`src/rtl/dac7611_rx_if.sv`:
```
// ---------------------------------------------------------------------------
// dac7611_rx_if
// Carries the 4-wire DAC7611 serial bundle between a driver and the receiver.
//   dac_signals_15[3] : CLK (serial clock)
//   dac_signals_15[2] : SDI (serial data, MSB first)
//   dac_signals_15[1] : LD  (load, word transferred on falling edge)
//   dac_signals_15[0] : CLR (clear, active-low)
// master drives the bundle; slave observes it.
// ---------------------------------------------------------------------------
interface dac7611_rx_if;
    logic [3:0] dac_signals_15;

    modport master (output dac_signals_15);
    modport slave  (input  dac_signals_15);
endinterface

```
`src/rtl/dac7611_rx.sv`:
```
// ---------------------------------------------------------------------------
// dac7611_rx
// Recovers 12-bit MSB-first words from the DAC7611 serial bundle. Used as a
// loopback checker for the on-chip driver and as a DAC stand-in in benches.
//
// Ports
//   clk         system clock (same domain as the driver)
//   reset       asynchronous, active-low reset
//   dac         slave side of the serial bundle {CLK, SDI, LD, CLR}
//   dac_code    last successfully loaded word
//   code_valid  one-cycle pulse when dac_code is loaded from a frame
//   frame_err   one-cycle pulse on LD fall with a wrong bit count
//   clr_active  high while the receiver is held in CLEAR
//   bit_cnt     CLK rises accepted in the current frame, saturating at 15
//
// State table
//   ST_SHIFT | collecting bits on CLK rises, waiting for LD fall
//   ST_HOLD  | frame closed; CLK ignored until LD returns high
//   ST_CLEAR | CLR asserted; code, shift register and count forced to 0
// ---------------------------------------------------------------------------
module dac7611_rx #(
    parameter int DATA_BITS = 12
) (
    input  logic                 clk,
    input  logic                 reset,
    dac7611_rx_if.slave          dac,
    output logic [DATA_BITS-1:0] dac_code,
    output logic                 code_valid,
    output logic                 frame_err,
    output logic                 clr_active,
    output logic [3:0]           bit_cnt
);

    typedef enum logic [1:0] {
        ST_SHIFT = 2'd0,
        ST_HOLD  = 2'd1,
        ST_CLEAR = 2'd2
    } state_t;

    // Idle line levels {CLK=1, SDI=0, LD=1, CLR=1}; resetting the pipeline to
    // these keeps reset release from looking like an edge.
    localparam logic [3:0] SYNC_IDLE = 4'b1011;
    localparam logic [3:0] FULL_CNT  = 4'(DATA_BITS);

    state_t state, state_nxt;

    logic [3:0]           sync1, sync2;
    logic [1:0]           sync3;          // {CLK, LD} delayed once more for edges
    logic [DATA_BITS-1:0] shift_reg, shift_nxt, shifted;
    logic [DATA_BITS-1:0] code_nxt;
    logic [3:0]           cnt_nxt, cnt_inc;
    logic                 valid_nxt, err_nxt;

    logic clk_rise, ld_fall, ld_rise, sdi, clr_b, ld_lvl;

    always_ff @(posedge clk or negedge reset) begin
        if (!reset) begin
            sync1 <= SYNC_IDLE;
            sync2 <= SYNC_IDLE;
            sync3 <= 2'b11;
        end else begin
            sync1 <= dac.dac_signals_15;
            sync2 <= sync1;
            sync3 <= {sync2[3], sync2[1]};
        end
    end

    assign clk_rise = sync2[3] & ~sync3[1];
    assign ld_fall  = ~sync2[1] & sync3[0];
    assign ld_rise  = sync2[1] & ~sync3[0];
    assign sdi      = sync2[2];
    assign ld_lvl   = sync2[1];
    assign clr_b    = sync2[0];

    assign shifted  = {shift_reg[DATA_BITS-2:0], sdi};
    assign cnt_inc  = (bit_cnt == 4'hF) ? bit_cnt : bit_cnt + 4'd1;

    always_ff @(posedge clk or negedge reset) begin
        if (!reset) state <= ST_SHIFT;
        else        state <= state_nxt;
    end

    always_comb begin
        state_nxt = state;
        shift_nxt = shift_reg;
        cnt_nxt   = bit_cnt;
        code_nxt  = dac_code;
        valid_nxt = 1'b0;
        err_nxt   = 1'b0;

        if (!clr_b) begin
            // CLR outranks everything, including an LD fall in the same cycle.
            state_nxt = ST_CLEAR;
            shift_nxt = '0;
            cnt_nxt   = '0;
            code_nxt  = '0;
        end else begin
            case (state)
                ST_SHIFT: begin
                    if (clk_rise) begin
                        shift_nxt = shifted;
                        cnt_nxt   = cnt_inc;
                    end
                    // The compare sees the post-shift values, so a CLK rise and
                    // LD fall landing together still close a complete frame.
                    if (ld_fall) begin
                        if (cnt_nxt == FULL_CNT) begin
                            code_nxt  = shift_nxt;
                            valid_nxt = 1'b1;
                        end else begin
                            err_nxt   = 1'b1;
                        end
                        state_nxt = ST_HOLD;
                    end
                end
                ST_HOLD: begin
                    if (ld_rise) begin
                        shift_nxt = '0;
                        cnt_nxt   = '0;
                        state_nxt = ST_SHIFT;
                    end
                end
                ST_CLEAR: begin
                    state_nxt = ld_lvl ? ST_SHIFT : ST_HOLD;
                end
                default: begin
                    state_nxt = ST_SHIFT;
                end
            endcase
        end
    end

    always_ff @(posedge clk or negedge reset) begin
        if (!reset) begin
            shift_reg  <= '0;
            bit_cnt    <= '0;
            dac_code   <= '0;
            code_valid <= 1'b0;
            frame_err  <= 1'b0;
        end else begin
            shift_reg  <= shift_nxt;
            bit_cnt    <= cnt_nxt;
            dac_code   <= code_nxt;
            code_valid <= valid_nxt;
            frame_err  <= err_nxt;
        end
    end

    assign clr_active = (state == ST_CLEAR);

endmodule

```
`src/flat_wrapper.sv`:
```
// flat-port wrapper written by rule: the top's interface ports become plain ports
module dac7611_rx_flat 
#(
    parameter int DATA_BITS = 12
)
  (clk, reset, dac_code, code_valid, frame_err, clr_active, bit_cnt, dac_dac_signals_15);
  dac7611_rx_if dac_i ();
  input  logic clk;
  input  logic reset;
  output logic [DATA_BITS-1:0] dac_code;
  output logic code_valid;
  output logic frame_err;
  output logic clr_active;
  output logic [3:0] bit_cnt;
  input wire logic [$bits(dac_i.dac_signals_15)-1:0] dac_dac_signals_15;
  assign dac_i.dac_signals_15 = dac_dac_signals_15;
  dac7611_rx #(.DATA_BITS(DATA_BITS)) u_core (.clk(clk), .reset(reset), .dac(dac_i), .dac_code(dac_code), .code_valid(code_valid), .frame_err(frame_err), .clr_active(clr_active), .bit_cnt(bit_cnt));
endmodule
```
`config.mk`:
```
export PLATFORM = asap7
export DESIGN_NAME = dac7611_rx_flat
export DESIGN_NICKNAME = d
export VERILOG_FILES = /design/src/rtl/dac7611_rx_if.sv /design/src/rtl/dac7611_rx.sv /design/src/flat_wrapper.sv
export SDC_FILE = /design/constraint.sdc
export NUM_CORES = 1
export LEC_CHECK = 0
export BUFFER_PORTS_ARGS = -buffer_cell BUFx2_ASAP7_75t_R
export CAP_MARGIN = 10
export CORE_ASPECT_RATIO = 1.4
export CORE_MARGIN = 1
export CORE_UTILIZATION = 58
export CORNER = TC
export CTS_CLUSTER_SIZE = 28
export DETAILED_ROUTE_END_ITERATION = 8
export HOLD_SLACK_MARGIN = 6.0
export PLACE_DENSITY = 0.8
export SLEW_MARGIN = 0
export SYNTH_ARGS = -nofsm -noshare
export SYNTH_HDL_FRONTEND = slang
export SYNTH_SLANG_ARGS = --single-unit
```
`constraint.sdc`:
```
# times in ps, capacitances in fF
create_clock -name clk -period 300 [get_ports clk]
set_clock_uncertainty 5 [all_clocks]
set_input_delay 30 -clock clk [delete_from_list [all_inputs] [get_ports clk]]
set_output_delay 30 -clock clk [all_outputs]
set_load 0.5 [all_outputs]
```
==> flow_summary.json, run 1 <==
{
  "hold_class": "input pin to asynchronous set/reset pin",
  "die_w_um": 8.12,
  "row_count": 31,
  "hpwl_um": 331,
  "track_usage": 0.0698,
  "vias": 1992,
  "cts.sinks": 42,
  "arrival_ps": 308,
  "slew_headroom": 0.673,
  "synth_cell_type_count": 23,
  "rsz0062_at_grt": "no",
  "cts_tree": "done",
  "final.min_clock_period_ps": 275,
  "drt.antenna.violating_nets": 0,
  "clk_latency_ps": 54,
  "finalSetupViolations": 0,
  "postSynthCellCount": 204,
  "p_per_area_nw_per_um2": 6680,
  "grt_pass1_wl_um": 783,
  "layout-drive-gt1-share": 0.324,
  "multi_input_area_um2": 12.0,
  "initial_core_util": 0.601,
  "rrSetupSlack_ps": 25,
  "die_area_um2": 85.9,
  "gp_congestion": 0.486,
  "grt_pass1_vias": 1827,
  "io_pins": 25,
  "timing.fmax_ghz": 3.63,
  "drtPass1Iterations": 3,
  "outcome": "complete, no violations",
  "synth_area_um2": 30.4,
  "root_buffer": "BUFx2",
  "synth_seq_area_share": 0.523,
  "die-height_um": 10.6,
  "routed_wirelength_um": 454,
  "worstMarginPinSlew_ps": 105,
  "area_delta_synth_final_pct": 23.1,
  "synth_warnings": 1,
  "finalInstanceArea_um2": 37.5,
  "hold_buffers": 14,
  "max_cap_violations": 0,
  "ys_ff_latch": 42,
  "irDropWorstVdd_uv": 1890,
  "fin_crit_sh": 0.917,
  "cts_buffer_depth": 2,
  "cts.clk_slew.worst_paths_ps": 36,
  "path_max_fanout": 24,
  "via_per_inst": 5.71,
  "drc": 0,
  "drt-initial-drc-count": 25,
  "register_area_um2": 15.9,
  "place_area_um2": 35.6,
  "critical_path_class": "flip-flop to flip-flop",
  "gr-total-overflow": 0,
  "post-cts-setup-buffer-count": 0,
  "fin_nets": 292,
  "post_cts_resize_count": 0,
  "n_fill_cell": 290,
  "end_kind": "flip-flop",
  "synth.avg_cell_area_um2": 0.149,
  "cp-start-kind": "flip-flop",
  "p_total_w": 0.000250,
  "antenna-diode-count": 0,
  "numCtsBuffers": 5,
  "fin_tns_setup_ps": 0,
  "core_um2": 50.6,
  "wl_per_cell_um": 1.30,
  "htreeDepth": 2,
  "cp.required_ps": 333,
  "port_buffers": 24,
  "grt_max_degree": 43,
  "maxSlewViolCount": 0,
  "timing.final.hold_violations": 0,
  "p_leak_nw": 26.4
}
report_power, final:
group	internal, W	switching, W
sequential	0.000108	0.00000504
combinational	0.0000165	0.0000254
clock	0.0000452	0.0000502
placed cells by master (no fill, tap or decap), drive strengths merged:
cell / netlist / routed
AND2: 14 / 14
AND3: 15 / 15
AND4: 2 / 2
AND5: 1 / 1
AO21: 17 / 17
AOI21: 15 / 15
BUF: 13 / 55
DFFASRHQN: 42 / 42
INV: 29 / 29
NAND2: 4 / 4
NOR2: 13 / 13
OA21: 16 / 16
OA211: 3 / 3
OAI21: 2 / 2
OAI22: 12 / 12
OR2: 1 / 1
OR3: 3 / 3
OR4: 1 / 1
TIEHI: 1 / 42
critical path, cell delays in order (launching register included):
cell,delay (ps)
DFFASRHQNx1,83
INVx2,21
AND5x1,43
OA211x2,31
BUFx6f,29
AND2x2,24
OA21x2,20
cell usage after synthesis, drive strengths merged:
| cell type | number | area [µm²] |
|---|---|---|
| DFFASRHQN | 42 | 15.9 |
| INV | 29 | 1.36 |
| AO21 | 17 | 1.49 |
| OA21 | 16 | 1.63 |
| AND3 | 15 | 1.31 |
| AOI21 | 15 | 1.75 |
| AND2 | 14 | 1.22 |
| BUF | 13 | 1.12 |
| NOR2 | 13 | 1.14 |
| OAI22 | 12 | 1.75 |
| NAND2 | 4 | 0.350 |
| OA211 | 3 | 0.350 |
| OR3 | 3 | 0.262 |
| AND4 | 2 | 0.204 |
| OAI21 | 2 | 0.233 |
| AND5 | 1 | 0.117 |
| OR2 | 1 | 0.0875 |
| OR4 | 1 | 0.102 |
| TIEHI | 1 | 0.0437 |
kinds of logic after synthesis:
| kind of cell | after synthesis | synth area share |
|---|---|---|
| simple gates | 54 | 0.158 |
| flops | 42 | 0.523 |
| other cells | 1 | 0.00144 |
| buf+inv | 42 | 0.0814 |
| compound gates | 65 | 0.237 |
final timing paths:
check	endpoint	depth (start not counted)	from
max reg2reg	u_core.dac_code[2]	6	u_core.bit_cnt[0]
max in group asynchronous	u_core.sync2[1]	4	reset
min in group clk	u_core.sync1[0]	4	dac_dac_signals_15[0]
max	u_core.dac_code[2]	6	u_core.bit_cnt[0]
min reg2reg	u_core.sync2[1]	1	u_core.sync1[1]
min	u_core.dac_code[8]	4	reset
through the flow:
stage / setup slack, ps / hold slack (ps) / utilization / cells
floorplan: 38.8 / -1.67 / - / 245
global placement: 32.0 / 30.4 / 0.704 / 327
detailed placement: 31.7 / 30.5 / 0.704 / 327
CTS: 26.4 / 14.9 / 0.740 / 349
global route: 17.7 / 12.5 / 0.740 / 349
finish: 24.8 / 13.4 / 0.740 / 349
metal layers:
metal / vias to the layer above / wire length (µm) / global-route usage
M1: 797 / - / -
M2: 1088 / 165 / 0.146
M3: 89 / 235 / 0.146
M4: 18 / 40 / 0.0278
M5: 0 / 12 / 0.0206
M6: 0 / 0 / 0
M7: - / 0 / 0
cell type report:
type / count / area share
tie cells: 42 / 0.0490
repair buffers: 47 / 0.0996
inverters: 29 / 0.0362
multi-input cells: 119 / 0.320
flip-flops and latches: 42 / 0.425
well taps: 62 / 0.0482
clock buffers: 8 / 0.0218
No activity file was read; power rests on OpenSTA's default activity.
==> run 2, diff against run 1 <==
Settings changed: CORE_UTILIZATION 58 to 60, CTS_BUF_LIST from default to BUFx8_ASAP7_75t_R, PLACE_DENSITY 0.8 to 0.83.
==> flow_summary.json, run 2 (synthesis gave the netlist of run 1 again) <==
{
  "outcome": "complete, no violations",
  "die-height_um": 10.4,
  "hpwl_um": 348,
  "p_leak_nw": 26.8,
  "timing.fmax_ghz": 3.52,
  "timing.final.hold_violations": 0,
  "grt_pass1_vias": 1794,
  "die_area_um2": 83.6,
  "finalSetupViolations": 0,
  "layout-drive-gt1-share": 0.310,
  "final_cells": 341,
  "grt_pass1_wl_um": 805,
  "grt_max_degree": 43,
  "drc": 0,
  "switching_power_w": 0.0000824,
  "p_clk_frac": 0.479,
  "wl_m4_um": 39,
  "dpl.cell_count": 325,
  "path_max_fanout": 8,
  "finalInstanceArea_um2": 37.5,
  "io_pins": 25,
  "core_um2": 48.6,
  "max_cap_violations": 0,
  "wl_m3_um": 247,
  "routed_wirelength_um": 464,
  "p_per_area_nw_per_um2": 7920,
  "drtPass1Iterations": 4,
  "area_delta_synth_final_pct": 23.2,
  "place_area_um2": 35.5,
  "critical_path_class": "flip-flop to flip-flop",
  "via_per_inst": 5.76,
  "antenna-diode-count": 0,
  "maxSlewViolCount": 0,
  "drt.antenna.violating_nets": 0,
  "drt-initial-drc-count": 27,
  "root_buffer": "BUFx8",
  "fin_util": 0.772,
  "cp-start-kind": "flip-flop",
  "numCtsBuffers": 5,
  "vias": 1963,
  "cp.required_ps": 325,
  "wl_m2_um": 164,
  "post_cts_resize_count": 0,
  "cts_buffer_depth": 2,
  "rsz0062_at_grt": "no",
  "htreeDepth": 2,
  "end_kind": "flip-flop",
  "wl_per_cell_um": 1.36,
  "fin_tns_setup_ps": 0,
  "track_usage": 0.0737,
  "gr-total-overflow": 0,
  "switching_share": 0.278,
  "p_int_w": 0.000215,
  "cts.sinks": 42,
  "cts.clk_slew.worst_paths_ps": 15,
  "fin_crit_sh": 0.947,
  "worstMarginPinSlew_ps": 188,
  "arrival_ps": 309,
  "power_frac_seq": 0.385,
  "final_cell_mix": "DFFASRHQNx1, TIEHIx1, BUFx2",
  "die_w_um": 8.02,
  "hold_class": "input pin to flip-flop",
  "initial_core_util": 0.627,
  "fin_hold_ws_ps": 12.1,
  "row_count": 30,
  "irDropWorstVdd_uv": 1950,
  "cts_tree": "done",
  "final.min_clock_period_ps": 284,
  "clk_latency_ps": 47,
  "slew_headroom": 0.414,
  "fin_nets": 286,
  "gp_congestion": 0.489,
  "port_buffers": 24,
  "power_frac_comb": 0.136
}
==> run 2: layout make-up <==
| type | count | area, µm² |
|---|---|---|
| Fill cell | 258 | 11.1 |
| Sequential cell | 42 | 15.9 |
| Multi-Input combinational cell | 119 | 12.0 |
| Clock buffer | 8 | 1.40 |
| Timing Repair Buffer | 41 | 3.24 |
| Tie cell | 42 | 1.84 |
| Tap cell | 60 | 1.75 |
| Inverter | 29 | 1.36 |
==> run 2: stage by stage <==
| stage | total power, W | setup WS, ps |
|---|---|---|
| final | 0.000297 | 16.0 |
| after global routing | 0.000306 | 9.98 |
| after CTS | 0.000298 | 17.7 |
| after detailed placement | 0.000155 | 20.3 |
| after global placement | 0.000155 | 23.9 |
| after floorplan | 0.000147 | 38.8 |
==> run 2: path summary, 6_finish.rpt <==
kind                                        from                 end  slack [ps]  cells after the start
max                            u_core.bit_cnt[2]  u_core.dac_code[8]          16                      6
min                        dac_dac_signals_15[0]     u_core.sync1[0]          12                      3
max reg2reg                    u_core.bit_cnt[2]  u_core.dac_code[8]          16                      6
min reg2reg                      u_core.sync1[3]     u_core.sync2[3]          42                      1
max in group asynchronous                  reset     u_core.sync3[1]         199                      1
min in group asynchronous                  reset   u_core.bit_cnt[2]          12                      1
==> run 2: layer usage <==
| layer | global-route usage | vias to the layer above | part of all wire |
|---|---|---|---|
| M2 | 0.159 | 1035 | 0.35 |
| M3 | 0.154 | 126 | 0.53 |
| M1 | - | 785 | - |
| M6 | 0 | 0 | 0 |
| M5 | 0.0253 | 0 | 0.026 |
| M4 | 0.0209 | 17 | 0.084 |
| M7 | 0 | - | 0 |
==> run 2: what timing repair did <==
| item | CTS | global route |
|---|---|---|
| hold buffers | 8 | 0 |
| endpoints found under the hold margin | 4 | 0 |
| setup buffers | 0 | 0 |
==> run 2: power by group through the flow <==
stage	clock network, W	registers [W]	logic (W)
floorplan	0	0.000117	0.0000308
global placement	0	0.000117	0.0000381
detailed placement	0	0.000117	0.0000382
CTS	0.000144	0.000114	0.0000402
global route	0.000148	0.000115	0.0000429
finish	0.000142	0.000114	0.0000404
==> run 2: critical path, cell delays in order, from the launching register on <==
cell and delay [ps]:
DFFASRHQNx1 88, INVx4 15, OA211x2 42, OA211x2 44, BUFx3 34, NOR2x1 14
OA21x2 23
==> run 3, diff against run 2 <==
Settings changed: CORE_UTILIZATION 60 to 58, CTS_BUF_LIST BUFx8_ASAP7_75t_R to BUFx16f_ASAP7_75t_R, PLACE_DENSITY 0.83 to 0.8.
==> flow_summary.json, run 3 (synthesis gave the netlist of run 1 again) <==
{
  "timing.fmax_ghz": 3.67,
  "numCtsBuffers": 5,
  "arrival_ps": 301,
  "clk_latency_ps": 40,
  "fin_hold_ws_ps": -2.34,
  "wl_m4_um": 33,
  "die_area_um2": 85.9,
  "core_um2": 50.6,
  "grt_pass1_vias": 1814,
  "critPathCapture": "u_core.dac_code[6]",
  "end_kind": "flip-flop",
  "p_per_area_nw_per_um2": 8830,
  "cts_tree": "done",
  "area_delta_synth_final_pct": 24.8,
  "routed_wirelength_um": 464,
  "place_area_um2": 35.6,
  "finalSetupViolations": 0,
  "violations": "hold timing",
  "wl_m2_um": 170,
  "outcome": "finished, violations left",
  "path_max_fanout": 24,
  "drtPass1Iterations": 3,
  "slowest_delay_ps": 76,
  "row_count": 31,
  "finalInstanceArea_um2": 38.0,
  "fin_tns_setup_ps": 0,
  "p_leak_nw": 27.7,
  "critical_path_class": "flip-flop to flip-flop",
  "slew_headroom": 0.673,
  "wl_per_cell_um": 1.35,
  "layout-drive-gt1-share": 0.306,
  "port_buffers": 24,
  "drc": 0,
  "io_pins": 25,
  "fin_nets": 286,
  "hold_class": "input pin to asynchronous set/reset pin",
  "crit_chain": "AND2x2 > OA211x2 > OA211x2 > BUFx6f > AND2x2 > OA21x2",
  "grt_pass1_wl_um": 778,
  "drt.antenna.violating_nets": 0,
  "root_buffer": "BUFx16f",
  "multi_input_area_um2": 12.0,
  "htreeDepth": 2,
  "die-height_um": 10.6,
  "cp.required_ps": 328,
  "reg2reg_from": "u_core.bit_cnt[1]",
  "register_area_um2": 15.9,
  "via_per_inst": 5.70,
  "final_cell_mix": "DFFASRHQNx1, TIEHIx1, BUFx2",
  "max_cap_violations": 0,
  "irDropWorstVdd_uv": 4080,
  "wl_m3_um": 248,
  "initial_core_util": 0.601,
  "cts_buffer_depth": 2,
  "cts.clk_slew.worst_paths_ps": 11,
  "hpwl_um": 331,
  "grt_max_degree": 43,
  "drt-initial-drc-count": 43,
  "cts.sinks": 42,
  "gp_congestion": 0.486,
  "final.min_clock_period_ps": 272,
  "fin_crit_sh": 0.908,
  "critical_path.startpoint": "u_core.bit_cnt[1]",
  "n_fill_cell": 282,
  "rsz0062_at_grt": "no",
  "timing.final.hold_violations": 2,
  "worstMarginPinSlew_ps": 105,
  "rrSetupSlack_ps": 28,
  "die_w_um": 8.12,
  "post_cts_resize_count": 0,
  "gr-total-overflow": 0,
  "vias": 1955,
  "r2r-end": "u_core.dac_code[6]",
  "maxSlewViolCount": 0,
  "antenna-diode-count": 0,
  "track_usage": 0.0688,
  "p_total_w": 0.000336,
  "cp_slowest_cell": "DFFASRHQNx1",
  "cp-start-kind": "flip-flop",
  "ff2ff_path_depth": 6
}
==> run 3: cell count changes in the layout (fill, tap and decap cells not counted), sizes merged <==
| cell | previous run | this run |
|---|---|---|
| BUF | 49 | 46 |
| INV | 29 | 32 |
==> run 3: worst min path at each step <==
stage / from / slack (ps) / cells past startpoint / to
3_3_place_gp: dac_dac_signals_15[1] / 30 / 1 / u_core.sync1[1]
4_1_cts: reset / 7 / 2 / u_core.dac_code[6]
3_5_place_dp: dac_dac_signals_15[3] / 31 / 1 / u_core.sync1[3]
2_1_floorplan: reset / -2 / 0 / u_core.sync1[0]
5_1_grt: reset / 7 / 2 / u_core.dac_code[7]
6_report: reset / -2 / 2 / u_core.dac_code[6]
==> run 3: metrics by stage <==
| stage | utilization | hold slack [ps] | cells | setup slack (ps) |
|---|---|---|---|---|
| 3_3_place_gp | 0.704 | 30.4 | 327 | 32.0 |
| 3_5_place_dp | 0.704 | 30.5 | 327 | 31.7 |
| 6_report | 0.750 | -2.34 | 343 | 27.5 |
| 4_1_cts | 0.750 | 7.28 | 343 | 29.0 |
| 2_1_floorplan | - | -1.67 | 245 | 38.8 |
| 5_1_grt | 0.750 | 7.42 | 343 | 21.2 |
==> run 3: power breakdown <==
part           internal (W)   total, W  switching, W
sequential         0.000110   0.000115    0.00000506
clock              0.000117   0.000180     0.0000626
combinational     0.0000155  0.0000408     0.0000252
total              0.000243   0.000336     0.0000929
==> run 3: timing repair <==
| item | in CTS | in global routing |
|---|---|---|
| setup buffers | 0 | 0 |
| hold buffers | 8 | 0 |
| hold endpoints to repair | 4 | 0 |
==> run 3: area by class of cell <==
| cell class | instances | share of cell area |
|---|---|---|
| inverters | 29 | 0.0357 |
| clock inverters | 3 | 0.00422 |
| well taps | 62 | 0.0476 |
| clock buffers | 5 | 0.0422 |
| multi-input cells | 119 | 0.316 |
| tie cells | 42 | 0.0484 |
| flip-flops and latches | 42 | 0.419 |
| repair buffers | 41 | 0.0868 |
==> run 3: worst max-delay path: cells and delay by family, from the launching register on <==
family          cells  cell delay, ps
compound gates      3              93
simple gates        2              59
flops               1              76
buf+inv             1              28
==> run 3: routing by layer <==
metal	GRT usage	vias up	share of wire
M7	0	-	0
M6	0	0	0
M5	0.0191	0	0.022
M4	0.0245	14	0.071
M3	0.148	85	0.53
M2	0.143	1071	0.37
M1	-	785	-
